<file path="src/rtl/dylock_pkg.sv">
// Shared DyLock definitions: LFSR constants, the issuer state type and the
// 4-bit nonlinear map that the checker uses on every key nibble.
package dylock_pkg;

    localparam logic [15:0] LFSR_DEFAULT = 16'hACE1;
    // Feedback taps at bits 15, 13, 12 and 10
    localparam logic [15:0] LFSR_TAPS    = 16'hB400;

    typedef enum logic [1:0] {
        ST_IDLE  = 2'd0,
        ST_ISSUE = 2'd1,
        ST_DONE  = 2'd2
    } state_e;

    function automatic logic [3:0] nl_map(input logic [3:0] x);
        logic [3:0] y;
        case (x)
            4'h0: y = 4'h8;  4'h1: y = 4'h4;  4'h2: y = 4'hB;  4'h3: y = 4'h2;
            4'h4: y = 4'hE;  4'h5: y = 4'h1;  4'h6: y = 4'h7;  4'h7: y = 4'hC;
            4'h8: y = 4'h0;  4'h9: y = 4'hD;  4'hA: y = 4'h6;  4'hB: y = 4'h9;
            4'hC: y = 4'h3;  4'hD: y = 4'hF;  4'hE: y = 4'hA;  default: y = 4'h5;
        endcase
        return y;
    endfunction

    function automatic logic [15:0] lfsr_step(input logic [15:0] x);
        return {x[14:0], ^(x & LFSR_TAPS)};
    endfunction

endpackage

</file>
<file path="src/rtl/dylock_tk_map.sv">
// Combinational transformed-key map: nl_map applied independently per nibble.
module dylock_tk_map
    import dylock_pkg::*;
(
    input  logic [15:0] key_i,
    output logic [15:0] tk_o
);

    for (genvar i = 0; i < 4; i++) begin : g_nib
        assign tk_o[4*i +: 4] = nl_map(key_i[4*i +: 4]);
    end

endmodule

</file>
<file path="src/rtl/dylock_key_issuer.sv">
// Issues a burst of LFSR-generated keys with ready/valid handshake, presenting
// each key together with its registered transformed key.
module dylock_key_issuer
    import dylock_pkg::*;
(
    input  logic        clk,
    input  logic        rst_n,
    input  logic        start,
    input  logic        abort,
    input  logic [15:0] seed,
    input  logic [3:0]  burst_len,
    input  logic        key_ready,
    output logic [15:0] key_out,
    output logic [15:0] tk_out,
    output logic        key_valid,
    output logic        busy,
    output logic        done,
    output logic [4:0]  issued_cnt
);

    state_e      state_q, state_d;
    logic [15:0] lfsr_q, lfsr_d;
    logic [15:0] key_q, key_d;
    logic [15:0] tk_q, tk_d;
    logic [4:0]  cnt_q, cnt_d;
    logic [4:0]  len_q, len_d;
    logic        load;
    logic        xfer;
    logic [15:0] lfsr_nxt;
    logic [4:0]  cnt_inc;

    assign xfer     = (state_q == ST_ISSUE) && key_ready;
    assign lfsr_nxt = lfsr_step(lfsr_q);
    assign cnt_inc  = cnt_q + 5'd1;

    always_comb begin
        state_d = state_q;
        lfsr_d  = lfsr_q;
        key_d   = key_q;
        cnt_d   = cnt_q;
        len_d   = len_q;
        load    = 1'b0;
        case (state_q)
            ST_IDLE: begin
                if (start) begin
                    lfsr_d  = (seed == 16'h0000) ? LFSR_DEFAULT : seed;
                    key_d   = lfsr_d;
                    load    = 1'b1;
                    cnt_d   = 5'd0;
                    len_d   = (burst_len == 4'd0) ? 5'd16 : {1'b0, burst_len};
                    state_d = ST_ISSUE;
                end
            end
            ST_ISSUE: begin
                if (xfer) begin
                    lfsr_d = lfsr_nxt;
                    key_d  = lfsr_nxt;
                    load   = 1'b1;
                    cnt_d  = cnt_inc;
                end
                // Abort wins over completion; a coincident transfer is still counted
                if (abort)
                    state_d = ST_IDLE;
                else if (xfer && cnt_inc == len_q)
                    state_d = ST_DONE;
            end
            ST_DONE: state_d = ST_IDLE;
            default: state_d = ST_IDLE;
        endcase
    end

    // Map the next key so tk_out is registered alongside key_out
    dylock_tk_map u_tk_map (
        .key_i (key_d),
        .tk_o  (tk_d)
    );

    always_ff @(posedge clk or negedge rst_n) begin
        if (!rst_n) begin
            state_q <= ST_IDLE;
            lfsr_q  <= LFSR_DEFAULT;
            key_q   <= 16'h0000;
            tk_q    <= 16'h0000;
            cnt_q   <= 5'd0;
            len_q   <= 5'd16;
        end else begin
            state_q <= state_d;
            lfsr_q  <= lfsr_d;
            key_q   <= key_d;
            cnt_q   <= cnt_d;
            len_q   <= len_d;
            if (load)
                tk_q <= tk_d;
        end
    end

    assign key_out    = key_q;
    assign tk_out     = tk_q;
    assign issued_cnt = cnt_q;
    assign key_valid  = (state_q == ST_ISSUE);
    assign busy       = (state_q != ST_IDLE);
    assign done       = (state_q == ST_DONE);

endmodule
</file>
<file path="config.mk">
export PLATFORM = asap7
export DESIGN_NAME = dylock_key_issuer
export DESIGN_NICKNAME = d
export VERILOG_FILES = /design/src/rtl/dylock_pkg.sv /design/src/rtl/dylock_tk_map.sv /design/src/rtl/dylock_key_issuer.sv
export SDC_FILE = /design/constraint.sdc
export NUM_CORES = 1
export LEC_CHECK = 0
export BUFFER_PORTS_ARGS = -buffer_cell BUFx2_ASAP7_75t_R
export CORE_MARGIN = 1.5
export CORE_UTILIZATION = 55
export CORNER = TC
export DETAILED_ROUTE_END_ITERATION = 8
export PLACE_DENSITY = 0.91
export SLEW_MARGIN = 10
export SYNTH_ARGS = -nofsm -noshare
export SYNTH_HDL_FRONTEND = slang
export SYNTH_SLANG_ARGS = --single-unit
</file>
<file path="constraint.sdc">
# times in ps, capacitances in fF
create_clock -name clk -period 400 [get_ports clk]
set_input_delay 40 -clock clk [delete_from_list [all_inputs] [get_ports clk]]
set_output_delay 40 -clock clk [all_outputs]
set_load 10 [all_outputs]
</file>
==> qor.txt, run 1 <==
fin cells = 591
Crit-path slowest cell = DFFASRHQNx1
slowest stage delay, CP = 95 ps
Fillers = 493
Static Leak = 41.1 nW
Area Overhead vs Synth = 18.6%
TritonCTS Buffers = 9
die area = 167 um2
Worst slew margin = 25.3%
Core Region = 96.1 um2
drt pass-1 iters = 4
Slew @ Worst Pin = 239 ps
via-per-instance ratio = 6.87
Clk pin slew, worst setup/hold paths = 31 ps
FMAX = 2610 MHz
synth unique cells = 42
die height = 12.9 um
Iteration-0 DRC Markers = 73
Clock Skews = 5.02 ps
# rows = 36
H-tree levels = 3
WL M4 = 158 um
dpl hpwl = 864 um
final hold viol count = 0
cell area after synthesis = 54.3 um2
first-pass GRT wire length = 1830 um
Most used DFF post-synth = DFFASRHQNx1
vias in the first global route = 3734
DP Worst Slack = 17.1 ps
Period minus WS final = 383 ps
Worst Setup End Kind = flip-flop
largest net degree at the start of global routing = 49
required time worst endpoint = 444 ps
FF+latch area = 22.7 um2
Clk Latency, worst-skew pair = 62 ps
most frequent cells in the layout = BUFx2, INVx1, DFFASRHQNx1, TIEHIx1, NAND2x1
Worst Path Max Fanout = 17
Slew Limit Fails = 0
register bit total from synthesis = 60
Final Wtd Congestion = 0.552
Clock Sinks = 60
asr flop ratio synth = 100%
I/O pin cnt = 65
Initial Util = 56.5%
Pwr per Cell Area = 18600 nW/um2
register area share after synthesis = 41.9%
Max VDD drop = 0.00616 V
Final period util = 95.8%
final net count = 540
die width = 12.9 um
WS Path Type = reg2reg
global route overflow = 0
Post-Route WL = 1140 um
area of the multi-input gates = 26.2 um2
Mapped Cells = 390
commonest non-fill, non-tap cell in the layout = BUFx2
Vias = 4059
HP Class = in2reg
Setup-failing EPs final = 0
DRC violation count after routing = 0
Mapped Avg Cell Area = 0.139 um2
WL per Instance = 1.92 um
layout cell share with drive strength beyond 1 = 33.9%
Bufs on Longest Clock Path = 2
M3 wire length = 562 um
CTS Root Buffer Type = BUFx2
worst setup margin = 16.9 ps
max-cap violations = 0
placed insts = 571
IO buf count = 64
type of origin of the critical path = flip-flop
cell mode on critical path = OA211x2
YS warnings = 1
unrepaired setup endpoints after global routing = false
CP Cell Sequence = INVx1, AO31x2, OA211x2, AND2x4, INVx2, OR3x1, OA211x2, AOI21x1
setup TNS = 0 ps
Detail Route Antenna Nets = 0
GRT Overall Usage = 8.50%
Arrival @ worst endpoint = 427 ps
postcts setup bufs = 0
TritonCTS clock tree = built
Diodes inserted = 0
WL M2 = 368 um
outcome = completed
[worst paths after layout]
check / startpoint / endpoint / slack, ps / depth (start not counted)
max in group asynchronous: rst_n / issued_cnt[2]$_DFFE_PN0P_ / 259 / 2
max reg2reg: state_q[0]$_DFFE_PN0P_ / tk_out[12]$_DFFE_PN0P_ / 17 / 8
max: state_q[0]$_DFFE_PN0P_ / tk_out[12]$_DFFE_PN0P_ / 17 / 8
min reg2reg: lfsr_q[2]$_DFFE_PN0P_ / lfsr_q[2]$_DFFE_PN0P_ / 55 / 1
min in group asynchronous: rst_n / tk_out[1]$_DFFE_PN0P_ / 12 / 1
min: seed[4] / lfsr_q[4]$_DFFE_PN0P_ / 9 / 2
[layer usage]
metal | vias to the layer above | GRT usage [%] | part of all wire [%]
M3 | 352 | 17.2 | 49
M7 | - | 0 | 0
M4 | 52 | 2.99 | 14
M1 | 1484 | - | -
M6 | 0 | 0 | 0
M5 | 0 | 2.81 | 4.0
M2 | 2171 | 18.6 | 32
[metrics by stage]
| step | hold WS (ps) | instance area (um2) | util (%) | power [mW] |
|---|---|---|---|---|
| final | 8.99 | 64.4 | 67.0 | 1.20 |
| after global routing | 3.80 | 64.4 | 67.0 | 1.24 |
| after CTS | 7.78 | 64.4 | 67.0 | 1.20 |
| after detailed placement | 57.2 | 62.5 | 65.1 | 1.08 |
| after global placement | 56.2 | 62.5 | 65.1 | 1.07 |
| after floorplan | 13.3 | 56.9 | - | 0.972 |
[worst max-delay path: cells and delay by family, from the launching register on]
family / cells / cell delay [ps]
AOI/OAI and AO/OA: 4 / 158
buffers and inverters: 2 / 54
DFF: 1 / 95
and+or+nand+nor: 2 / 51
[report_power, final]
group | switching, mW | internal [mW] | total (mW) | leakage [nW]
Sequential | 0.0576 | 0.282 | 0.340 | 10.3
Clock | 0.0617 | 0.0609 | 0.123 | 1.74
Combinational | 0.459 | 0.276 | 0.735 | 29.1
[sequential cells by signal, summed over array words and instances, names as in the netlist]
name / count
lfsr_q: 16
state_q: 2
key_out: 16
len_q: 5
tk_out: 16
issued_cnt: 5
[final cells by class]
type / count / share of cell area, %
Clock buffer: 15 / 2.31
Inverter: 64 / 4.44
Multi-Input combinational cell: 237 / 40.7
Sequential cell: 60 / 35.3
Tap cell: 72 / 3.26
Tie cell: 60 / 4.08
Timing Repair Buffer: 83 / 9.90
[synthesized netlist by cell type, types with 2 or more instances]
master / instances / area, um2
INVx1: 61 / 2.67
DFFASRHQNx1: 60 / 22.7
NAND2x1: 27 / 2.36
AO21x1: 23 / 2.01
OAI21x1: 20 / 2.33
BUFx2: 19 / 1.39
OA21x2: 19 / 1.94
AND2x2: 17 / 1.49
NOR2x1: 17 / 1.49
XNOR2x2: 13 / 2.08
AND3x1: 12 / 1.05
OA211x2: 12 / 1.40
OR3x1: 12 / 1.05
OR4x1: 10 / 1.02
AO32x1: 7 / 0.816
AOI21x1: 6 / 0.700
AND4x1: 5 / 0.510
XNOR2x1: 5 / 0.875
AO221x1: 4 / 0.583
BUFx4f: 4 / 0.467
AOI211x1: 3 / 0.525
AOI22x1: 3 / 0.437
BUFx6f: 3 / 0.437
OR5x1: 3 / 0.350
XOR2x2: 3 / 0.481
AOI221x1: 2 / 0.408
BUFx3: 2 / 0.175
INVx2: 2 / 0.117
NAND3x1: 2 / 0.321
OAI22x1: 2 / 0.292
[kinds of logic after synthesis]
| kind of cell | Yosys count | synth area share, % |
|---|---|---|
| DFF | 60 | 41.9 |
| and+or+nand+nor | 110 | 19.1 |
| other | 1 | 0.0806 |
| buffers and inverters | 92 | 9.80 |
| xor gates and xnor gates | 21 | 6.34 |
| AOI/OAI and AO/OA | 106 | 22.8 |
[repair_timing]
item,CTS,global route
hold buffers,5,0
endpoints found under the hold margin,7,0
endpoints found under the setup margin,0,1
gates resized for setup,0,1
Power figures use the tool's default switching activity.
==> run 2, diff against run 1 <==
--- a/config.mk
+++ b/config.mk
@@ -5,12 +5,12 @@
 export SDC_FILE = /design/constraint.sdc
 export NUM_CORES = 1
 export LEC_CHECK = 0
-export BUFFER_PORTS_ARGS = -buffer_cell BUFx2_ASAP7_75t_R
 export CORE_MARGIN = 1.5
 export CORE_UTILIZATION = 55
 export CORNER = TC
 export DETAILED_ROUTE_END_ITERATION = 8
-export PLACE_DENSITY = 0.91
+export DONT_BUFFER_PORTS = 1
+export PLACE_DENSITY = 0.85
 export SLEW_MARGIN = 10
 export SYNTH_ARGS = -nofsm -noshare
 export SYNTH_HDL_FRONTEND = slang
==> run 2 against run 1 <==
Net effect: via count is 3.1% lower; combinational power is 6.3% lower; register-to-register slack improved by 5 ps; global-route usage is essentially flat; critical path type unchanged; largest cell class unchanged.
==> qor.txt, run 2 (same netlist as run 1, synthesis figures left out) <==
via-per-instance ratio = 7.11
Area Overhead vs Synth = 13.7%
Clk Latency, worst-skew pair = 62 ps
hold path start = seed[8]
end of the worst hold path = lfsr_q[8]$_DFFE_PN0P_
Period minus WS final = 378 ps
Diodes inserted = 0
Slew Limit Fails = 0
TritonCTS Buffers = 9
slowest stage delay, CP = 84 ps
Gate power share = 59.8%
Int Pwr = 0.583 mW
Clk pwr share = 10.9%
Clock Sinks = 60
largest net degree at the start of global routing = 56
layout cell share with drive strength beyond 1 = 28.5%
die height = 12.9 um
H-tree levels = 3
drt pass-1 iters = 4
WL M2 = 377 um
IO buf count = 0
Pwr per Cell Area = 18700 nW/um2
final hold viol count = 0
Worst slew margin = 60.4%
Hold-fix buffers, CTS = 23
WL M4 = 153 um
Crit-path slowest cell = DFFASRHQNx1
I/O pin cnt = 65
end of the worst register-to-register path = tk_out[2]$_DFFE_PN0P_
Static Leak = 38.7 nW
die area = 167 um2
final net count = 501
Worst Path Max Fanout = 10
Flop pwr share = 29.3%
required time worst endpoint = 441 ps
CTS Root Buffer Type = BUFx2
R2R depth = 7
die width = 12.9 um
Worst Setup End Kind = flip-flop
first-pass GRT wire length = 1820 um
FMAX = 2640 MHz
GRT Overall Usage = 8.49%
Post-Route WL = 1150 um
FF-to-FF setup slack = 22 ps
commonest non-fill, non-tap cell in the layout = INVx1
Final period util = 94.6%
# rows = 36
type of origin of the critical path = flip-flop
Core Region = 96.1 um2
Setup-failing EPs final = 0
Bufs on Longest Clock Path = 2
postcts setup bufs = 0
Net Sw Power = 0.569 mW
M3 wire length = 553 um
Initial Util = 56.5%
final worst hold slack = 3.36 ps
reg-to-reg critical path startpoint = state_q[0]$_DFFE_PN0P_
TritonCTS clock tree = built
most frequent cells in the layout = INVx1, DFFASRHQNx1, TIEHIx1
max-cap violations = 0
Clock Skews = 5.69 ps
unrepaired setup endpoints after global routing = false
Iteration-0 DRC Markers = 92
Slew @ Worst Pin = 127 ps
WL per Instance = 2.08 um
Detail Route Antenna Nets = 0
vias in the first global route = 3615
WS Path Type = reg2reg
CP Cell Sequence = INVx1, AND3x1, AOI221x1, AND2x2, OR3x1, AND4x1, AOI211x1
Arrival @ worst endpoint = 419 ps
Min-Delay Path Depth = 3
global route overflow = 0
HP Class = in2reg
setup TNS = 0 ps
Vias = 3933
DRC violation count after routing = 0
Final Wtd Congestion = 0.568
Clk pin slew, worst setup/hold paths = 33 ps
Sw Ratio = 49.4%
Max VDD drop = 0.00601 V
dpl hpwl = 866 um
outcome = completed
[run 2: worst max-delay path by stage]
stage	from	endpoint	slack, ps	depth (start not counted)
detailed placement	state_q[0]$_DFFE_PN0P_	tk_out[2]$_DFFE_PN0P_	33	7
CTS	state_q[0]$_DFFE_PN0P_	tk_out[2]$_DFFE_PN0P_	27	7
global route	state_q[0]$_DFFE_PN0P_	tk_out[2]$_DFFE_PN0P_	12	7
floorplan	state_q[1]$_DFFE_PN0P_	tk_out[4]$_DFFE_PN0P_	51	8
finish	state_q[0]$_DFFE_PN0P_	tk_out[2]$_DFFE_PN0P_	22	7
global placement	state_q[0]$_DFFE_PN0P_	tk_out[4]$_DFFE_PN0P_	40	7
[run 2: metrics by stage]
| stage | util (%) | instances | instance area [um2] | worst slack (ps) | total power [mW] |
|---|---|---|---|---|---|
| floorplan | - | 449 | 56.9 | 51.4 | 0.972 |
| global placement | 60.7 | 513 | 58.3 | 40.1 | 1.01 |
| detailed placement | 60.7 | 513 | 58.3 | 33.1 | 1.02 |
| CTS | 64.2 | 552 | 61.7 | 27.1 | 1.15 |
| global route | 64.3 | 553 | 61.7 | 12.2 | 1.19 |
| finish | 64.3 | 553 | 61.7 | 21.7 | 1.15 |
[run 2: layer usage]
layer  global-route usage, %  vias up  share of wire, %
M2                      18.6     2144                33
M6                         0        0                 0
M7                         0        -                 0
M4                      3.35       58                13
M3                      16.3      323                48
M1                         -     1408                 -
M5                      3.69        0               5.9
[run 2: area by class of cell]
type / instances / area (um2)
clock inverters: 2 / 0.160
tie cells: 60 / 2.62
fillers: 475 / 34.3
well taps: 72 / 2.10
flip-flops and latches: 60 / 22.7
clock buffers: 14 / 1.41
inverters: 64 / 2.86
repair buffers: 44 / 3.66
multi-input cells: 237 / 26.2
[run 2: critical path: cells and delay by family, from the launching register on]
kind	cells	cell delay (ps)
flip-flops	1	84
buffers and inverters	1	36
AND/OR/NAND/NOR	4	167
AO/OA/AOI/OAI	2	68
[run 2: power groups by stage]
| stage | clock [mW] | combinational, mW | sequential [mW] |
|---|---|---|---|
| 4_1_cts | 0.127 | 0.690 | 0.339 |
| 3_3_place_gp | 0 | 0.669 | 0.343 |
| 2_1_floorplan | 0 | 0.641 | 0.331 |
| 5_1_grt | 0.132 | 0.715 | 0.343 |
| 3_5_place_dp | 0 | 0.676 | 0.344 |
| 6_report | 0.126 | 0.689 | 0.338 |
==> run 3, diff against run 2 <==
--- a/config.mk
+++ b/config.mk
@@ -8,9 +8,10 @@
 export CORE_MARGIN = 1.5
 export CORE_UTILIZATION = 55
 export CORNER = TC
+export CTS_BUF_LIST = BUFx16f_ASAP7_75t_R
 export DETAILED_ROUTE_END_ITERATION = 8
 export DONT_BUFFER_PORTS = 1
-export PLACE_DENSITY = 0.85
+export PLACE_DENSITY = 0.88
 export SLEW_MARGIN = 10
 export SYNTH_ARGS = -nofsm -noshare
 export SYNTH_HDL_FRONTEND = slang
==> constraint.sdc (replaced) <==
# times in ps, capacitances in fF
create_clock -name clk -period 330 [get_ports clk]
set_input_delay 33 -clock clk [delete_from_list [all_inputs] [get_ports clk]]
set_output_delay 33 -clock clk [all_outputs]
set_load 10 [all_outputs]
==> run 3 against run 2 <==
Net effect: setup slack got worse by 18 ps; non-clock buffer count rose by 39; combinational power rose by 41%; register-to-register slack got worse by 18 ps; sequential cell count did not move; first-iteration DRC count rose by 20%; via count rose by 6.2%; clock-buffer cell count fell by 5; fmax rose by 16%.
==> qor.txt, run 3 (same netlist as run 1, synthesis figures left out) <==
Bufs on Longest Clock Path = 2
M2 Use GR = 19.6%
grt M3 use = 18.5%
Vias = 4178
Area after DPL = 62.0 um2
Arrival @ worst endpoint = 353 ps
HP Class = in2reg
placed insts = 550
Diodes inserted = 0
GR Layer Usage M4 = 4.50%
Static Leak = 49.4 nW
Period minus WS final = 326 ps
# rows = 36
grt peak-use layer = M2
area of the multi-input gates = 27.0 um2
Pwr per Cell Area = 24300 nW/um2
global route overflow = 0
required time worst endpoint = 357 ps
most frequent cells in the layout = BUFx3, INVx1, DFFASRHQNx1, TIEHIx1, NAND2x1
Initial Util = 56.5%
outcome = completed
final net count = 542
Clock Skews = 3.38 ps
Clock Sinks = 60
dpl hpwl = 901 um
largest net degree at the start of global routing = 61
Worst Setup End Kind = flip-flop
worst setup margin = 3.89 ps
Slew Limit Fails = 0
max-cap violations = 0
layout cell share with drive strength beyond 1 = 34.7%
vias in the first global route = 3730
via-per-instance ratio = 7.05
Setup-failing EPs final = 0
TritonCTS Buffers = 9
DP Worst Slack = -16.2 ps
DRC violation count after routing = 0
FF+latch area = 22.7 um2
die height = 12.9 um
Post-Route WL = 1280 um
type of origin of the critical path = flip-flop
FMAX = 3070 MHz
Final period util = 98.8%
CTS Root Buffer Type = BUFx16f
Max VDD drop = 0.00846 V
Area Overhead vs Synth = 26.3%
GRT Overall Usage = 9.28%
Final Wtd Congestion = 0.577
WS Path Type = reg2reg
WL per Instance = 2.16 um
Detail Route Antenna Nets = 0
final instance area = 68.6 um2
die width = 12.9 um
I/O pin cnt = 65
Clk pin slew, worst setup/hold paths = 10 ps
Power Total = 1.67 mW
Worst slew margin = 66.8%
drt pass-1 iters = 4
first-pass GRT wire length = 1960 um
TritonCTS clock tree = built
fin util = 71.4%
fin cells = 593
Worst Path Max Fanout = 6
Clk Latency, worst-skew pair = 46 ps
unrepaired setup endpoints after global routing = true
commonest non-fill, non-tap cell in the layout = BUFx3
IO buf count = 0
Core Region = 96.1 um2
Slew @ Worst Pin = 106 ps
Fillers = 442
H-tree levels = 3
Iteration-0 DRC Markers = 110
final hold viol count = 0
die area = 167 um2
[run 3: cell type report]
cell class	instances	area share, %
clock buffers	9	4.21
clock inverters	6	0.447
inverters	64	4.34
multi-input cells	239	39.3
flip-flops and latches	60	33.2
well taps	72	3.06
tie cells	60	3.83
repair buffers	83	11.6
[run 3: what timing repair did]
item	in CTS	in global routing
pin swaps	11	10
hold buffers	7	1
endpoints found under the hold margin	68	11
setup buffers	9	8
setup endpoints to repair	13	16
gates cloned	2	1
[run 3: stage by stage]
stage	setup TNS (ps)	hold WS [ps]
after floorplan	-0.0930	6.33
after global placement	-18.7	13.7
after detailed placement	-79.8	13.6
after CTS	-4.40	0.447
after global routing	-9.14	0.243
final	0	0.732
[run 3: path summary, 6_finish.rpt]
check | start | endpoint | slack (ps) | depth (start not counted)
max reg2reg | state_q[0]$_DFFE_PN0P_ | tk_out[1]$_DFFE_PN0P_ | 4 | 9
max | state_q[0]$_DFFE_PN0P_ | tk_out[1]$_DFFE_PN0P_ | 4 | 9
min in group asynchronous | rst_n | key_out[15]$_DFF_PN0_ | 14 | 2
max in group asynchronous | rst_n | lfsr_q[0]$_DFFE_PN1P_ | 250 | 2
min | burst_len[3] | len_q[4]$_DFFE_PN1P_ | 0.7 | 2
min reg2reg | tk_out[13]$_DFFE_PN0P_ | tk_out[13]$_DFFE_PN0P_ | 56 | 1
[run 3: per-layer routing]
metal | vias to the layer above | wire, um | share of wire, %
M7 | - | 0 | 0
M6 | 0 | 0 | 0
M5 | 0 | 48 | 3.8
M4 | 45 | 201 | 16
M3 | 386 | 629 | 49
M2 | 2253 | 400 | 31
M1 | 1494 | - | -
[run 3: report_power, final]
part / internal, mW / switching (mW) / leakage (nW)
Combinational: 0.387 / 0.587 / 34.2
Clock: 0.190 / 0.0963 / 4.83
Sequential: 0.346 / 0.0622 / 10.3
[run 3: worst max-delay path, cell delays in order, from the launching register on]
cell	delay (ps)
DFFASRHQNx1	77
AND3x4	48
BUFx12f	21
AND2x4	19
AOI221x1	32
INVx1	25
AND2x2	26
OA21x2	24
OAI21x1	11
OA21x2	22
